[config.mk]
export PLATFORM = asap7
export DESIGN_NAME = lcd_menu_seq_flat
export DESIGN_NICKNAME = d
export VERILOG_FILES = /design/src/rtl/lcd_menu_seq_pkg.sv /design/src/rtl/lcd_menu_seq_if.sv /design/src/rtl/lcd_menu_seq_rom.sv /design/src/rtl/lcd_menu_seq.sv /design/src/flat_wrapper.sv
export SDC_FILE = /design/constraint.sdc
export NUM_CORES = 1
export LEC_CHECK = 0
export ABC_AREA = 1
export BUFFER_PORTS_ARGS = -buffer_cell BUFx2_ASAP7_75t_R
export CAP_MARGIN = 40
export CORE_MARGIN = 1
export CORE_UTILIZATION = 40
export CORNER = WC
export DETAILED_ROUTE_END_ITERATION = 7
export REMOVE_ABC_BUFFERS = 1
export SYNTH_ARGS = -nofsm -noshare
export SYNTH_HDL_FRONTEND = slang
export SYNTH_HIERARCHICAL = 1
export SYNTH_MINIMUM_KEEP_SIZE = 0
export SYNTH_SLANG_ARGS = --single-unit
[constraint.sdc]
# times in ps, capacitances in fF
create_clock -name clk -period 1110 [get_ports clk]
set_input_delay 222 -clock clk [delete_from_list [all_inputs] [get_ports clk]]
set_output_delay 222 -clock clk [all_outputs]
set_load 1 [all_outputs]
[src/rtl/lcd_menu_seq_pkg.sv]
// lcd_menu_pkg: LCD command constants, sequencer states and the menu text table.
package lcd_menu_pkg;
  localparam logic [7:0] CMD_CLEAR = 8'h01;
  localparam logic [7:0] CMD_LINE1 = 8'h80;
  localparam logic [7:0] CMD_LINE2 = 8'hC0;
  typedef enum logic [2:0] {S_IDLE, S_CLEAR, S_ADDR1, S_LINE1, S_ADDR2, S_LINE2, S_FINISH} state_t;
  // Strings are right-aligned in s, so len locates the first character; pages without text read as blanks.
  function automatic logic [7:0] menu_char(input int page, input logic line, input int col);
    logic [127:0] s;
    int len;
    s = '0;
    len = 0;
    case (page * 2 + int'(line))
      0: begin s = "MAIN MENU"; len = 9; end
      1: begin s = "UP/DN TO BROWSE"; len = 15; end
      2: begin s = "STATUS"; len = 6; end
      3: begin s = "ALL SYSTEMS OK"; len = 14; end
      4: begin s = "SETTINGS"; len = 8; end
      5: begin s = "CONTRAST 50%"; len = 12; end
      6: begin s = "ABOUT"; len = 5; end
      7: begin s = "LCD MENU V1.0"; len = 13; end
      default: begin s = '0; len = 0; end
    endcase
    return col < len ? s[8 * (len - 1 - col) +: 8] : 8'h20;
  endfunction
endpackage

[src/rtl/lcd_menu_seq_if.sv]
// lcd_menu_seq_if: command/data handshake between the menu sequencer and the LCD timing driver.
interface lcd_menu_seq_if;
  logic [7:0] dbi;
  logic       wr;
  logic [7:0] direc;
  logic       dr;
  logic       ack;
  modport master(output dbi, wr, direc, dr, input ack);
  modport slave(input dbi, wr, direc, dr, output ack);
endinterface

[src/rtl/lcd_menu_seq_rom.sv]
// lcd_menu_rom: combinational character lookup into the menu text table.
module lcd_menu_rom import lcd_menu_pkg::*; #(
  parameter int PW = 2,
  parameter int CW = 4
) (
  input  logic [PW-1:0] page_i,
  input  logic          line_i,
  input  logic [CW-1:0] col_i,
  output logic [7:0]    ch_o
);
  always_comb ch_o = menu_char(int'(page_i), line_i, int'(col_i));
endmodule

[src/rtl/lcd_menu_seq.sv]
// lcd_menu_seq: multi-page two-line LCD menu writer with wrap-around navigation and ack back-pressure.
module lcd_menu_seq import lcd_menu_pkg::*; #(
  parameter int         N_PAGES      = 4,
  parameter int         LINE_CHARS   = 16,
  parameter logic [7:0] LINE1_ADDR   = CMD_LINE1,
  parameter logic [7:0] LINE2_ADDR   = CMD_LINE2,
  parameter bit         POWERUP_DRAW = 1
) (
  input  logic                       clk,
  input  logic                       rst,
  input  logic                       wrmenu,
  input  logic                       up,
  input  logic                       down,
  lcd_menu_seq_if.master             lcd,
  output logic [$clog2(N_PAGES)-1:0] page,
  output logic                       menu_busy,
  output logic                       done
);
  localparam int PW = $clog2(N_PAGES);
  localparam int CW = LINE_CHARS > 1 ? $clog2(LINE_CHARS) : 1;
  localparam logic [PW-1:0] LAST_PAGE = PW'(N_PAGES - 1);
  localparam logic [CW-1:0] LAST_COL = CW'(LINE_CHARS - 1);
  state_t state_q, state_d;
  logic [PW-1:0] page_q, page_d;
  logic [CW-1:0] col_q, col_d;
  logic pwr_q, pwr_d;
  logic [7:0] ch;
  lcd_menu_rom #(.PW(PW), .CW(CW)) u_rom (
    .page_i(page_q),
    .line_i(state_q == S_LINE2),
    .col_i (col_q),
    .ch_o  (ch)
  );
  always_ff @(posedge clk or negedge rst)
    if (!rst) begin
      state_q <= S_IDLE;
      page_q  <= '0;
      col_q   <= '0;
      pwr_q   <= POWERUP_DRAW;
    end else begin
      state_q <= state_d;
      page_q  <= page_d;
      col_q   <= col_d;
      pwr_q   <= pwr_d;
    end
  always_comb begin
    state_d   = state_q;
    page_d    = page_q;
    col_d     = col_q;
    pwr_d     = pwr_q;
    lcd.wr    = 1'b0;
    lcd.dr    = 1'b0;
    lcd.dbi   = 8'h00;
    lcd.direc = 8'h00;
    page      = page_q;
    menu_busy = state_q != S_IDLE;
    done      = state_q == S_FINISH;
    case (state_q)
      S_IDLE:
        if (pwr_q) begin
          pwr_d   = 1'b0;
          state_d = S_CLEAR;
        end else if (up ^ down) begin
          page_d  = up ? (page_q == LAST_PAGE ? '0 : page_q + 1'b1)
                       : (page_q == '0 ? LAST_PAGE : page_q - 1'b1);
          state_d = S_CLEAR;
        end else if (wrmenu && !up && !down) state_d = S_CLEAR;
      S_CLEAR: begin
        lcd.dr    = 1'b1;
        lcd.direc = CMD_CLEAR;
        state_d   = lcd.ack ? S_ADDR1 : S_CLEAR;
      end
      S_ADDR1, S_ADDR2: begin
        lcd.dr    = 1'b1;
        lcd.direc = state_q == S_ADDR1 ? LINE1_ADDR : LINE2_ADDR;
        col_d     = lcd.ack ? '0 : col_q;
        state_d   = !lcd.ack ? state_q : state_q == S_ADDR1 ? S_LINE1 : S_LINE2;
      end
      S_LINE1, S_LINE2: begin
        lcd.wr  = 1'b1;
        lcd.dbi = ch;
        if (lcd.ack) begin
          col_d   = col_q == LAST_COL ? col_q : col_q + 1'b1;
          state_d = col_q != LAST_COL ? state_q : state_q == S_LINE1 ? S_ADDR2 : S_FINISH;
        end
      end
      default: state_d = S_IDLE;
    endcase
  end
endmodule

[src/flat_wrapper.sv]
// flat-port wrapper written by rule: the top's interface ports become plain ports
module lcd_menu_seq_flat import lcd_menu_pkg::*;
#(
  parameter int         N_PAGES      = 4,
  parameter int         LINE_CHARS   = 16,
  parameter logic [7:0] LINE1_ADDR   = CMD_LINE1,
  parameter logic [7:0] LINE2_ADDR   = CMD_LINE2,
  parameter bit         POWERUP_DRAW = 1
)
  (clk, rst, wrmenu, up, down, page, menu_busy, done, lcd_dbi, lcd_wr, lcd_direc, lcd_dr, lcd_ack);
  lcd_menu_seq_if lcd_i ();
  input  logic clk;
  input  logic rst;
  input  logic wrmenu;
  input  logic up;
  input  logic down;
  output logic [$clog2(N_PAGES)-1:0] page;
  output logic menu_busy;
  output logic done;
  output wire logic [$bits(lcd_i.dbi)-1:0] lcd_dbi;
  output wire logic [$bits(lcd_i.wr)-1:0] lcd_wr;
  output wire logic [$bits(lcd_i.direc)-1:0] lcd_direc;
  output wire logic [$bits(lcd_i.dr)-1:0] lcd_dr;
  input wire logic [$bits(lcd_i.ack)-1:0] lcd_ack;
  assign lcd_dbi = lcd_i.dbi;
  assign lcd_wr = lcd_i.wr;
  assign lcd_direc = lcd_i.direc;
  assign lcd_dr = lcd_i.dr;
  assign lcd_i.ack = lcd_ack;
  lcd_menu_seq #(.N_PAGES(N_PAGES), .LINE_CHARS(LINE_CHARS), .LINE1_ADDR(LINE1_ADDR), .LINE2_ADDR(LINE2_ADDR), .POWERUP_DRAW(POWERUP_DRAW)) u_core (.clk(clk), .rst(rst), .wrmenu(wrmenu), .up(up), .down(down), .lcd(lcd_i), .page(page), .menu_busy(menu_busy), .done(done));
endmodule
[asap7_excerpts/config.mk]
# Excerpt of asap7/config.mk
# A value set with ?= is a default, which the design's own settings replace.
export DONT_USE_CELLS          = *x1p*_ASAP7* *xp*_ASAP7*
export DONT_USE_CELLS          += SDF* ICG*
export PLACE_DENSITY ?= 0.60
export MIN_ROUTING_LAYER       ?= M2
export MIN_CLK_ROUTING_LAYER   ?= M4
export MAX_ROUTING_LAYER       ?= M7
[asap7_excerpts/tech.lef]
# Excerpt of asap7/lef/asap7_tech_1x_201209.lef
LAYER M2
  TYPE ROUTING ;
  DIRECTION HORIZONTAL ;
  WIDTH 0.018 ;
  PITCH 0.045 0.036 ;
END M2
LAYER M3
  TYPE ROUTING ;
  DIRECTION VERTICAL ;
  PITCH 0.036 ;
  WIDTH 0.018 ;
END M3
LAYER M4
  TYPE ROUTING ;
  DIRECTION HORIZONTAL ;
  PITCH 0.048 ;
  WIDTH 0.024 ;
END M4
LAYER M5
  TYPE ROUTING ;
  DIRECTION VERTICAL ;
  PITCH 0.048 ;
  WIDTH 0.024 ;
END M5
LAYER M6
  TYPE ROUTING ;
  DIRECTION HORIZONTAL ;
  PITCH 0.064 ;
  WIDTH 0.032 ;
END M6
LAYER M7
  TYPE ROUTING ;
  DIRECTION VERTICAL ;
  PITCH 0.064 ;
  WIDTH 0.032 ;
  TYPE ROUTING ;
  DIRECTION VERTICAL ;
END M7
# Excerpt of asap7/lef/asap7sc7p5t_28_R_1x_220121a.lef
SITE asap7sc7p5t
  CLASS CORE ;
  SIZE 0.054 BY 0.270 ;
END asap7sc7p5t
[asap7_excerpts/setRC.tcl]
# Excerpt of asap7/setRC.tcl
# kohm/um and fF/um, for estimates until the routed wires are extracted.
set_layer_rc -layer M2 -resistance 4.62311E-02 -capacitance 1.84542E-01
set_layer_rc -layer M3 -resistance 3.63251E-02 -capacitance 1.53955E-01
set_layer_rc -layer M4 -resistance 2.03083E-02 -capacitance 1.89434E-01
set_layer_rc -layer M5 -resistance 1.93005E-02 -capacitance 1.71593E-01
set_layer_rc -layer M6 -resistance 1.18619E-02 -capacitance 1.76146E-01
set_layer_rc -layer M7 -resistance 1.25311E-02 -capacitance 1.47030E-01
set_wire_rc -signal -resistance 3.23151E-02 -capacitance 1.73323E-01
set_wire_rc -clock -resistance 5.13971E-02 -capacitance 1.44549E-01
[asap7_excerpts/cells.lib]
/* Parts of the Liberty data used for synthesis and timing (excerpt, values as in the source). It
   holds, for a selection of cell families, the type with the most instances after synthesis of the
   first run. It also covers part of the worst setup path after layout of the first run. Some of
   that path's arcs have their delay table, in full. Units and nominal conditions, the same in each
   file, are given once. Other cells, attributes and tables are omitted. */
/* asap7/lib/NLDM/asap7sc7p5t_INVBUF_RVT_SS_nldm_220122.lib.gz */
library (asap7sc7p5t_INVBUF_RVT_SS_nldm_211120) {
  delay_model : table_lookup;
  capacitive_load_unit (1,ff);
  leakage_power_unit : "1pW";
  time_unit : "1ps";
  voltage_unit : "1V";
  nom_temperature : 100;
  nom_voltage : 0.63;
  operating_conditions (PVT_0P63V_100C) {
    process : 1;
    temperature : 100;
    voltage : 0.63;
  }
  cell (INVx1_ASAP7_75t_R) {
    area : 0.04374;
    leakage_power () {
      value : 707.158;
    }
    pin (Y) {
      direction : output;
      function : "!A";
      max_capacitance : 46.08;
    }
    pin (A) {
      direction : input;
      capacitance : 0.578766;
    }
  }
}
/* asap7/lib/NLDM/asap7sc7p5t_OA_RVT_SS_nldm_211120.lib.gz */
library (asap7sc7p5t_OA_RVT_SS_nldm_211120) {
  cell (OAI21x1_ASAP7_75t_R) {
    area : 0.11664;
    leakage_power () {
      value : 1909.21;
    }
    pin (Y) {
      direction : output;
      function : "(!A1 * !A2) + (!B)";
      max_capacitance : 46.08;
    }
    pin (A1) {
      direction : input;
      capacitance : 1.02824;
    }
    pin (A2) {
      direction : input;
      capacitance : 0.874367;
    }
    pin (B) {
      direction : input;
      capacitance : 1.16756;
    }
  }
}
/* asap7/lib/NLDM/asap7sc7p5t_SIMPLE_RVT_SS_nldm_211120.lib.gz */
library (asap7sc7p5t_SIMPLE_RVT_SS_nldm_211120) {
  lu_table_template (delay_template_7x7_x1) {
    variable_1 : input_net_transition;
    variable_2 : total_output_net_capacitance;
  }
  cell (NAND2x1_ASAP7_75t_R) {
    area : 0.08748;
    leakage_power () {
      value : 1019.9;
    }
    pin (Y) {
      direction : output;
      function : "(!A) + (!B)";
      max_capacitance : 46.08;
    }
    pin (A) {
      direction : input;
      capacitance : 0.924899;
    }
    pin (B) {
      direction : input;
      capacitance : 0.924444;
    }
  }
  cell (NAND3x1_ASAP7_75t_R) {
    area : 0.16038;
    pin (Y) {
      direction : output;
      function : "(!A) + (!B) + (!C)";
      max_capacitance : 46.08;
      timing () {
        related_pin : "A";
        timing_sense : negative_unate;
        timing_type : combinational;
        cell_rise (delay_template_7x7_x1) {
          index_1 ("5, 10, 20, 40, 80, 160, 320");
          index_2 ("0.72, 1.44, 2.88, 5.76, 11.52, 23.04, 46.08");
          values ( \
            "14.386, 19.5142, 29.0084, 47.6538, 84.6931, 158.278, 305.634", \
            "15.8649, 20.9056, 30.6953, 49.3426, 86.5955, 160.107, 307.557", \
            "19.3449, 24.2808, 33.9947, 52.8632, 89.8683, 163.606, 310.923", \
            "25.4703, 31.375, 41.0953, 60.2667, 97.364, 171.105, 318.871", \
            "33.9441, 41.9611, 54.8731, 74.7559, 111.279, 185.693, 333.177", \
            "46.1533, 56.7409, 74.4634, 101.657, 142.172, 215.606, 363.222", \
            "64.2031, 78.7458, 102.556, 139.255, 194.451, 277.651, 424.71" \
          );
        }
      }
    }
    pin (A) {
      direction : input;
      capacitance : 1.2053;
    }
    pin (B) {
      direction : input;
      capacitance : 1.17111;
    }
    pin (C) {
      direction : input;
      capacitance : 1.11928;
    }
  }
  cell (NOR2x1_ASAP7_75t_R) {
    area : 0.08748;
    leakage_power () {
      value : 1352.53;
    }
    pin (Y) {
      direction : output;
      function : "(!A * !B)";
      max_capacitance : 46.08;
      timing () {
        related_pin : "B";
        timing_sense : negative_unate;
        timing_type : combinational;
        cell_fall (delay_template_7x7_x1) {
          index_1 ("5, 10, 20, 40, 80, 160, 320");
          index_2 ("0.72, 1.44, 2.88, 5.76, 11.52, 23.04, 46.08");
          values ( \
            "10.1934, 13.9223, 20.9734, 34.9962, 62.8774, 118.555, 229.875", \
            "11.8605, 15.5936, 22.746, 36.7519, 64.6009, 120.45, 231.687", \
            "15.4593, 19.281, 26.4083, 40.5106, 68.3756, 124.102, 235.211", \
            "20.5977, 25.8017, 33.9297, 48.0459, 75.9674, 131.651, 242.712", \
            "27.8939, 35.2207, 46.3748, 63.4005, 91.3216, 146.939, 257.706", \
            "38.4387, 48.4326, 64.1508, 87.6635, 122.453, 178.686, 287.481", \
            "53.7454, 67.3051, 89.0294, 120.683, 169.392, 239.551, 352.34" \
          );
        }
      }
    }
    pin (A) {
      direction : input;
      capacitance : 0.940205;
    }
    pin (B) {
      direction : input;
      capacitance : 0.955654;
    }
  }
  cell (OR3x1_ASAP7_75t_R) {
    area : 0.08748;
    pin (Y) {
      direction : output;
      function : "(A) + (B) + (C)";
      max_capacitance : 46.08;
      timing () {
        related_pin : "A";
        timing_sense : positive_unate;
        timing_type : combinational;
        cell_fall (delay_template_7x7_x1) {
          index_1 ("5, 10, 20, 40, 80, 160, 320");
          index_2 ("0.72, 1.44, 2.88, 5.76, 11.52, 23.04, 46.08");
          values ( \
            "40.2782, 45.7847, 54.8203, 70.3233, 98.9317, 154.837, 266.233", \
            "41.0128, 46.5391, 55.5728, 71.062, 99.6926, 155.596, 266.997", \
            "43.2267, 48.7517, 57.772, 73.2835, 101.901, 157.831, 269.216", \
            "48.7704, 54.2611, 63.2867, 78.7947, 107.433, 163.352, 274.741", \
            "58.1873, 64.1409, 73.3708, 89.0467, 117.685, 173.83, 285.179", \
            "71.2779, 77.2032, 86.6937, 102.781, 132.016, 187.896, 299.295", \
            "89.822, 96.1613, 106.068, 122.492, 151.865, 208.502, 320.693" \
          );
        }
      }
    }
    pin (A) {
      direction : input;
      capacitance : 0.549179;
    }
    pin (B) {
      direction : input;
      capacitance : 0.510903;
    }
    pin (C) {
      direction : input;
      capacitance : 0.511424;
    }
  }
}
# Cells and area after synthesis of the first run, for the excerpt's cell types
# cell_type n area_um2
set synth_cell_usage {}
lappend synth_cell_usage {NOR2x1 43 3.762}
lappend synth_cell_usage {NAND2x1 42 3.674}
lappend synth_cell_usage {OAI21x1 40 4.666}
lappend synth_cell_usage {INVx1 36 1.575}
lappend synth_cell_usage {NAND3x1 13 2.085}
lappend synth_cell_usage {OR3x1 7 0.612}
lappend synth_cell_usage {{types not in the excerpt (32)} 169 21.680}
lappend synth_cell_usage {total 350 38.054}

# Worst setup path after layout of the first run, arc by arc
# Extracted parasitics: loads include the wires, and delays are computed at the effective capacitance, not at the whole load.
dict set report layout_path_start {
  path_type {flip-flop to output port}
  launch_clk_at_ps 57.1
}
# cell_type arc edge_in_out input_wire_delay_ps input_slew_ps load_fF cell_delay_ps
set layout_arcs {}
lappend layout_arcs {DFFASRHQNx1 {CLK to QN} {rise to rise} 0.0 29.9 10.26 158.2}
lappend layout_arcs {INVx8 {A to Y} {rise to fall} 1.1 169.3 6.43 33.1}
lappend layout_arcs {NOR3x2 {B to Y} {fall to rise} 0.8 40.5 15.80 71.5}
lappend layout_arcs {NOR2x1 {B to Y} {rise to fall} 1.9 147.9 2.56 58.0}
lappend layout_arcs {XOR2x2 {A to Y} {fall to rise} 0.2 60.9 2.87 69.2}
lappend layout_arcs {XNOR2x2 {B to Y} {rise to rise} 0.2 30.8 13.20 80.7}
lappend layout_arcs {INVx1 {A to Y} {rise to fall} 1.6 105.6 10.43 92.9}
lappend layout_arcs {OR3x1 {A to Y} {fall to fall} 0.5 126.7 0.88 67.1}
lappend layout_arcs {AO21x1 {A1 to Y} {fall to fall} 0.1 23.2 1.32 38.7}
lappend layout_arcs {NAND3x1 {A to Y} {fall to rise} 0.1 22.4 1.21 23.5}
lappend layout_arcs {OAI21x1 {B to Y} {rise to fall} 0.1 39.0 0.51 19.7}
lappend layout_arcs {AND2x2 {A to Y} {fall to fall} 0.0 20.0 0.54 31.9}
lappend layout_arcs {BUFx2 {A to Y} {fall to fall} 0.0 16.6 1.15 30.8}
dict set report layout_path_end {
  arrival_time_ps 839.1
  required_time_ps 888.0
  setup_slack_ps 48.9
}

==> out/qor.csv, run 1 <==
stage,metric,value,unit
cts,TritonCTS Sinks,10,
worst_setup_path,biggest fanout along the worst timing path,15,
synthesis,dominant combinational cell family by area after synthesis,simple AND/OR/NAND/NOR gates,
cts,latest clock arrival within the worst-skew pair,57,ps
synthesis,"synthesized-area fraction occupied by ao, oa, aoi and oai cells",0.3069,
sta,final worst-path cycle share,0.9559,
synthesis,Synth Flop Type,DFFASRHQNx1,
placement,"Cell Area, Placed",40.39,um^2
floorplanning,Rows,35,
placement,weighted congestion reported at the end of routability-driven placement,0.6407,
sta,post-route minimum period,1061,ps
sta,Max Clock Freq,942.5,MHz
grt,overall fraction of global-route tracks in use,0.06980,
synthesis,area share of fa/ha/maj cells after synthesis,0.005364,
sta,Max Transition Viols Final,0,
sta,Final setup violation count,0,
floorplanning,starting density of the core,0.4143,
final_layout,most used cells in the layout excluding fill and tap cells,"NOR2x1 (43), NAND2x1 (42), OAI21x1 (40)",
sta,total count of hold-check failures in the final report,0,
final_layout,number of nets in the layout,381,
route,drc violations,0,
cts,Post-CTS Setup Inserts,0,
cts,cell at the root of the clock tree,BUFx2,
synthesis,synthesis-stage register bit count,10,
worst_setup_path,required arrival time at the worst endpoint,888,ps
final_layout,share of post-route cells with drive strength above 1,0.2681,
sta,post-route clock skew,3.542,ps
synthesis,Post-synth ARST share,1.000,
grt,via count of the first global-routing pass,2677,
worst_setup_path,chain of cells forming the critical path,"INVx8, NOR3x2, NOR2x1, XOR2x2, XNOR2x2, INVx1, OR3x1, AO21x1, NAND3x1, OAI21x1, AND2x2, BUFx2",
cts,Clock Pin Slew Worst Setup and Hold Paths,30,ps
cts,number of buffers on the longest clock path,2,
placement,sum of net half-perimeters after detailed placement,655.9,um
worst_setup_path,type of the worst setup path,flop to output pin,
synthesis,"basic-gate share of the synthesized area counting and, or, nand and nor cells",0.4207,
final_layout,"Non-Filler Cell Area, Final",40.79,um^2
floorplanning,Chip Height,11.75,um
final_layout,Antenna Cells,0,
grt,largest net degree at the start of global routing,18,
synthesis,post-synthesis share of cell area spent on xor and xnor gates,0.05057,
route,average wire length per cell after detail routing,1.745,um
route,Vias per Instance,6.456,
route,vias after detailed routing,2860,
grt,remaining global-route overflow,0,
cts,count of hold buffers inserted by post-cts repair,0,
cts,clock tree from TritonCTS,done,
final_layout,"most common cell after layout, fill and taps aside",NOR2x1,
floorplanning,width of the die,11.75,um
synthesis,synthesized instance count,350,
floorplanning,area of the die,138.1,um^2
synthesis,mapped cell area,38.05,um^2
worst_setup_path,Startpoint Class,flop,
cts,clock buffer count from CTS,3,
synthesis,fraction of the yosys area taken by sequential cells,0.09962,
sta,max_slew headroom,0.3182,
floorplanning,number of placed I/O pins,28,
outcome,outcome,completed,
grt,global-route wire length before repair,1.280,mm
final_layout,synthesis-to-layout area growth,7.202,%
route,"wirelength, routed",773,um
sta,setup repair after global routing missed its margin,false,
route,remaining antenna violation count,0,
job,maximum capacitance violations,0,
placement,IO Port Bufs,21,
sta,transition time at the pin with the least slew margin,218.2,ps
synthesis,synthesized area per cell,0.1087,um^2
worst_setup_path,worst endpoint data arrival time,839,ps
synthesis,YS warnings,34,
min_path,path class of the lowest-slack min-delay path,flop to flop,
floorplanning,core footprint,91.85,um^2
cts,number of levels in the clock H-tree,1,
synthesis,count of unique library cells instantiated by Yosys,38,
route,Iteration-0 DRC Markers,113,
worst_setup_path,standard cell with the maximum stage delay on the critical path,DFFASRHQNx1,
worst_setup_path,largest incremental delay on the critical path,158,ps
route,number of iterations in the first detailed-routing pass,4,
worst_setup_path,category of the worst setup path capture point,output pin,
[routing by layer]
metal / global-route usage / vias up / share of wire / wire length, um
M1: - / 1162 / - / -
M2: 0.1654 / 1505 / 0.38 / 295
M3: 0.1476 / 168 / 0.50 / 389
M4: 0.009646 / 25 / 0.087 / 67
M5: 0.01331 / 0 / 0.026 / 20
M6: 0 / 0 / 0 / 0
M7: 0 / - / 0 / 0
[flip-flops by register name (all words and copies together) (netlist names)]
name	flops
u_core/col_q	4
u_core/state_q	3
u_core/page	2
u_core/pwr_q	1
[stage by stage]
step	TNS (ps)	worst slack, ps	utilization	hold WS (ps)	instances
5_1_grt	0	15.17	0.4441	85.18	443
6_report	0	48.95	0.4441	80.59	443
3_3_place_gp	0	118.9	0.4397	82.74	439
3_5_place_dp	0	99.71	0.4397	82.83	439
4_1_cts	0	29.86	0.4440	82.14	443
2_1_floorplan	-1338	-226.1	-	79.12	344
[synthesized netlist by cell type (all sizes together), types with 2 or more instances]
master / count / area (um^2)
INV: 44 / 2.216
DFFASRHQN: 10 / 3.791
NOR2: 52 / 5.074
NOR3: 6 / 1.094
NAND3: 13 / 2.085
OA21: 6 / 0.6124
XNOR2: 3 / 0.4811
BUF: 19 / 2.100
AND3: 6 / 0.5249
OR2: 2 / 0.1750
TIELO: 2 / 0.08748
AOI21: 20 / 2.333
XOR2: 9 / 1.443
OA211: 4 / 0.4666
AND2: 24 / 2.216
OR3: 7 / 0.6124
AO21: 27 / 2.362
OAI21: 40 / 4.666
AOI211: 4 / 0.6998
NAND2: 45 / 4.112
[cell families after synthesis]
logic type      count (synthesis)
other cells                     3
fa+ha+maj                       1
flops                          10
compound gates                105
buf+inv                        63
simple gates                  156
xor+xnor                       12
[critical path: cells and delay by family, from the launching register on]
| kind | cells | cell delay, ps |
|---|---|---|
| compound gates | 2 | 58 |
| simple gates | 5 | 252 |
| buf+inv | 3 | 157 |
| flops | 1 | 158 |
| xor+xnor | 2 | 150 |
[worst paths after layout]
check / start / to / slack [ps] / depth (start not counted)
max: u_core/state_q[1] / lcd_dbi[3] / 49 / 12
min: u_core/col_q[2] / u_core/col_q[2] / 81 / 1
max reg2reg: u_core/state_q[2] / u_core/col_q[2] / 630 / 6
min reg2reg: u_core/col_q[2] / u_core/col_q[2] / 81 / 1
max in group asynchronous: rst / u_core/pwr_q / 901 / 1
min in group asynchronous: rst / u_core/page[1] / 162 / 1
[cell type report]
cell class              instances  area (um^2)
tie cells                      16       0.6998
flip-flops and latches         10        3.791
multi-input cells             274        29.82
clock buffers                   4       0.3937
well taps                      70        2.041
repair buffers                 25        1.823
fillers                       512        51.06
inverters                      44        2.231
[timing repair]
item / CTS / global route
endpoints found under the setup margin: 0 / 1
resized for setup: 0 / 1
hold endpoints to repair: 0 / 0
Power of run 1 is not shown: default switching activity piles up to over one toggle a cycle in this logic, so the estimate is an artifact.
==> inputs of run 2 (changes only) <==
- clock period: 1110 -> 1060 ps (I/O delays scaled with it)
==> run 2 against run 1 <==
First-iteration DRC count decreased by 19%. Hold slack gained 0.88 ps. Final cell count rose by 0.68%. Critical endpoint unchanged. Critical path depth up 3. Sequential share of layout area hardly changed. Largest cell class unchanged. Count of clock-buffer cells in the layout shrank 1. Design area up 0.25%. Via count is 3.3% higher. Clock skew is 1.3 ps higher. Die area unchanged. Non-clock buffer count up 4. Register-to-register slack worse by 49 ps.
==> out/qor.csv, run 2 (same netlist as run 1, synthesis figures left out) <==
stage,metric,value,unit,change
cts,clock tree from TritonCTS,done,,unchanged
outcome,outcome,completed,,unchanged
worst_setup_path,biggest fanout along the worst timing path,9,,was 15
worst_setup_path,Startpoint Class,flop,,unchanged
sta,sum of negative setup slack,0,ps,unchanged
route,"wirelength, routed",788,um,was 773 um
worst_setup_path,required arrival time at the worst endpoint,848,ps,was 888 ps
grt,largest net degree at the start of global routing,18,,unchanged
floorplanning,number of placed I/O pins,28,,unchanged
sta,Max Clock Freq,1005,MHz,
final_layout,max FFs per register,4,,unchanged
cts,clock buffer count from CTS,3,,unchanged
min_path,path class of the lowest-slack min-delay path,flop to flop,,unchanged
cts,cell at the root of the clock tree,BUFx2,,unchanged
sta,final worst-path cycle share,0.9388,,
grt,global-route wire length before repair,1.268,mm,was 1.280 mm
final_layout,Reg with most FFs,u_core/col_q,,unchanged
worst_setup_path,worst endpoint data arrival time,783,ps,was 839 ps
placement,sum of net half-perimeters after detailed placement,649.1,um,was 655.9 um
sta,max_slew headroom,0.3568,,was 0.3182
placement,weighted congestion reported at the end of routability-driven placement,0.6337,,was 0.6407
floorplanning,core footprint,91.85,um^2,unchanged
final_layout,synthesis-to-layout area growth,7.471,%,was 7.202%
cts,TritonCTS Sinks,10,,unchanged
worst_setup_path,type of the worst setup path,flop to output pin,,unchanged
final_layout,final core utilization,0.4452,,was 0.4441
cts,latest clock arrival within the worst-skew pair,57,ps,about the same
sta,transition time at the pin with the least slew margin,205.8,ps,was 218.2 ps
sta,total count of hold-check failures in the final report,0,,unchanged
route,vias after detailed routing,2954,,was 2860
grt,remaining global-route overflow,0,,unchanged
final_layout,count of filler cells inserted in the layout,504,,was 512
cts,number of buffers on the longest clock path,2,,unchanged
worst_setup_path,category of the worst setup path capture point,output pin,,unchanged
sta,final hold slack,81.47,ps,was 80.59 ps
sta,post-route minimum period,995.1,ps,
job,maximum capacitance violations,0,,unchanged
floorplanning,width of the die,11.75,um,unchanged
sta,Max Transition Viols Final,0,,unchanged
floorplanning,area of the die,138.1,um^2,unchanged
sta,Final setup violation count,0,,unchanged
route,remaining antenna violation count,0,,unchanged
final_layout,Multi-input gate area,29.82,um^2,unchanged
final_layout,share of post-route cells with drive strength above 1,0.2713,,was 0.2681
floorplanning,Chip Height,11.75,um,unchanged
cts,Clock Pin Slew Worst Setup and Hold Paths,29,ps,was 30 ps
cts,count of hold buffers inserted by post-cts repair,0,,unchanged
sta,post-route clock skew,4.846,ps,was 3.542 ps
grt,overall fraction of global-route tracks in use,0.06920,,was 0.06980
final_layout,"most common cell after layout, fill and taps aside",NOR2x1,,unchanged
floorplanning,Rows,35,,unchanged
final_layout,number of nets in the layout,385,,was 381
route,Vias per Instance,6.623,,was 6.456
floorplanning,starting density of the core,0.4143,,unchanged
grt,via count of the first global-routing pass,2641,,was 2677
final_layout,Antenna Cells,0,,unchanged
cts,number of levels in the clock H-tree,1,,unchanged
final_layout,area used by sequential logic in the layout,3.791,um^2,unchanged
sta,setup repair after global routing missed its margin,false,,unchanged
route,drc violations,0,,unchanged
route,number of iterations in the first detailed-routing pass,3,,was 4
cts,post-cts sizing count,0,,unchanged
cts,Post-CTS Setup Inserts,0,,unchanged
route,Iteration-0 DRC Markers,91,,was 113
final_layout,most used cells in the layout excluding fill and tap cells,"NOR2x1 (43), NAND2x1 (42), OAI21x1 (40)",,unchanged
route,average wire length per cell after detail routing,1.767,um,was 1.745 um
placement,IO Port Bufs,21,,unchanged
## run 2: layout make-up
type,instances,area share
clock buffers,3,0.005348
inverters,44,0.05419
multi-input cells,274,0.7291
flip-flops and latches,10,0.09269
well taps,70,0.04991
tie cells,16,0.01711
repair buffers,29,0.05169
## run 2: worst paths after layout
| path | start | to | slack, ps | cells past startpoint |
|---|---|---|---|---|
| worst min register to register | u_core/col_q[2] | u_core/col_q[2] | 81 | 1 |
| max in group asynchronous | rst | u_core/pwr_q | 859 | 1 |
| worst max-delay path | u_core/state_q[0] | lcd_dbi[3] | 65 | 15 |
| worst min-delay path | u_core/col_q[2] | u_core/col_q[2] | 81 | 1 |
| worst max register to register | u_core/state_q[1] | u_core/col_q[2] | 581 | 7 |
| min in group asynchronous | rst | u_core/col_q[3] | 154 | 1 |
## run 2: metal layers
metal,wire [um],GRT usage,up-vias
M7,0,0,-
M6,0,0,0
M5,20,0.01573,0
M4,73,0.009062,25
M3,390,0.1426,193
M2,303,0.1666,1567
M1,-,-,1169
## run 2: stage by stage
stage / worst slack, ps / instances / area [um^2]
final: 64.86 / 446 / 40.90
after CTS: 65.22 / 446 / 40.90
after detailed placement: 133.1 / 443 / 40.68
after global placement: 133.8 / 443 / 40.68
after global routing: 36.46 / 446 / 40.90
after floorplan: -266.1 / 344 / 36.52
## run 2: worst max-delay path, cell delays in order, from the launching register on
cell and delay, ps:
DFFASRHQNx1 136, NOR3x2 76, BUFx2 68, NOR2x2 40
NOR2x1 32, NOR2x1 30, INVx1 20, OAI21x1 19
BUFx2 74, NOR2x2 53, AND2x4 43, OAI21x1 18
AND2x2 34, OAI21x1 13, AND2x2 32, BUFx2 31
Power of run 2 is left out for the same reason.
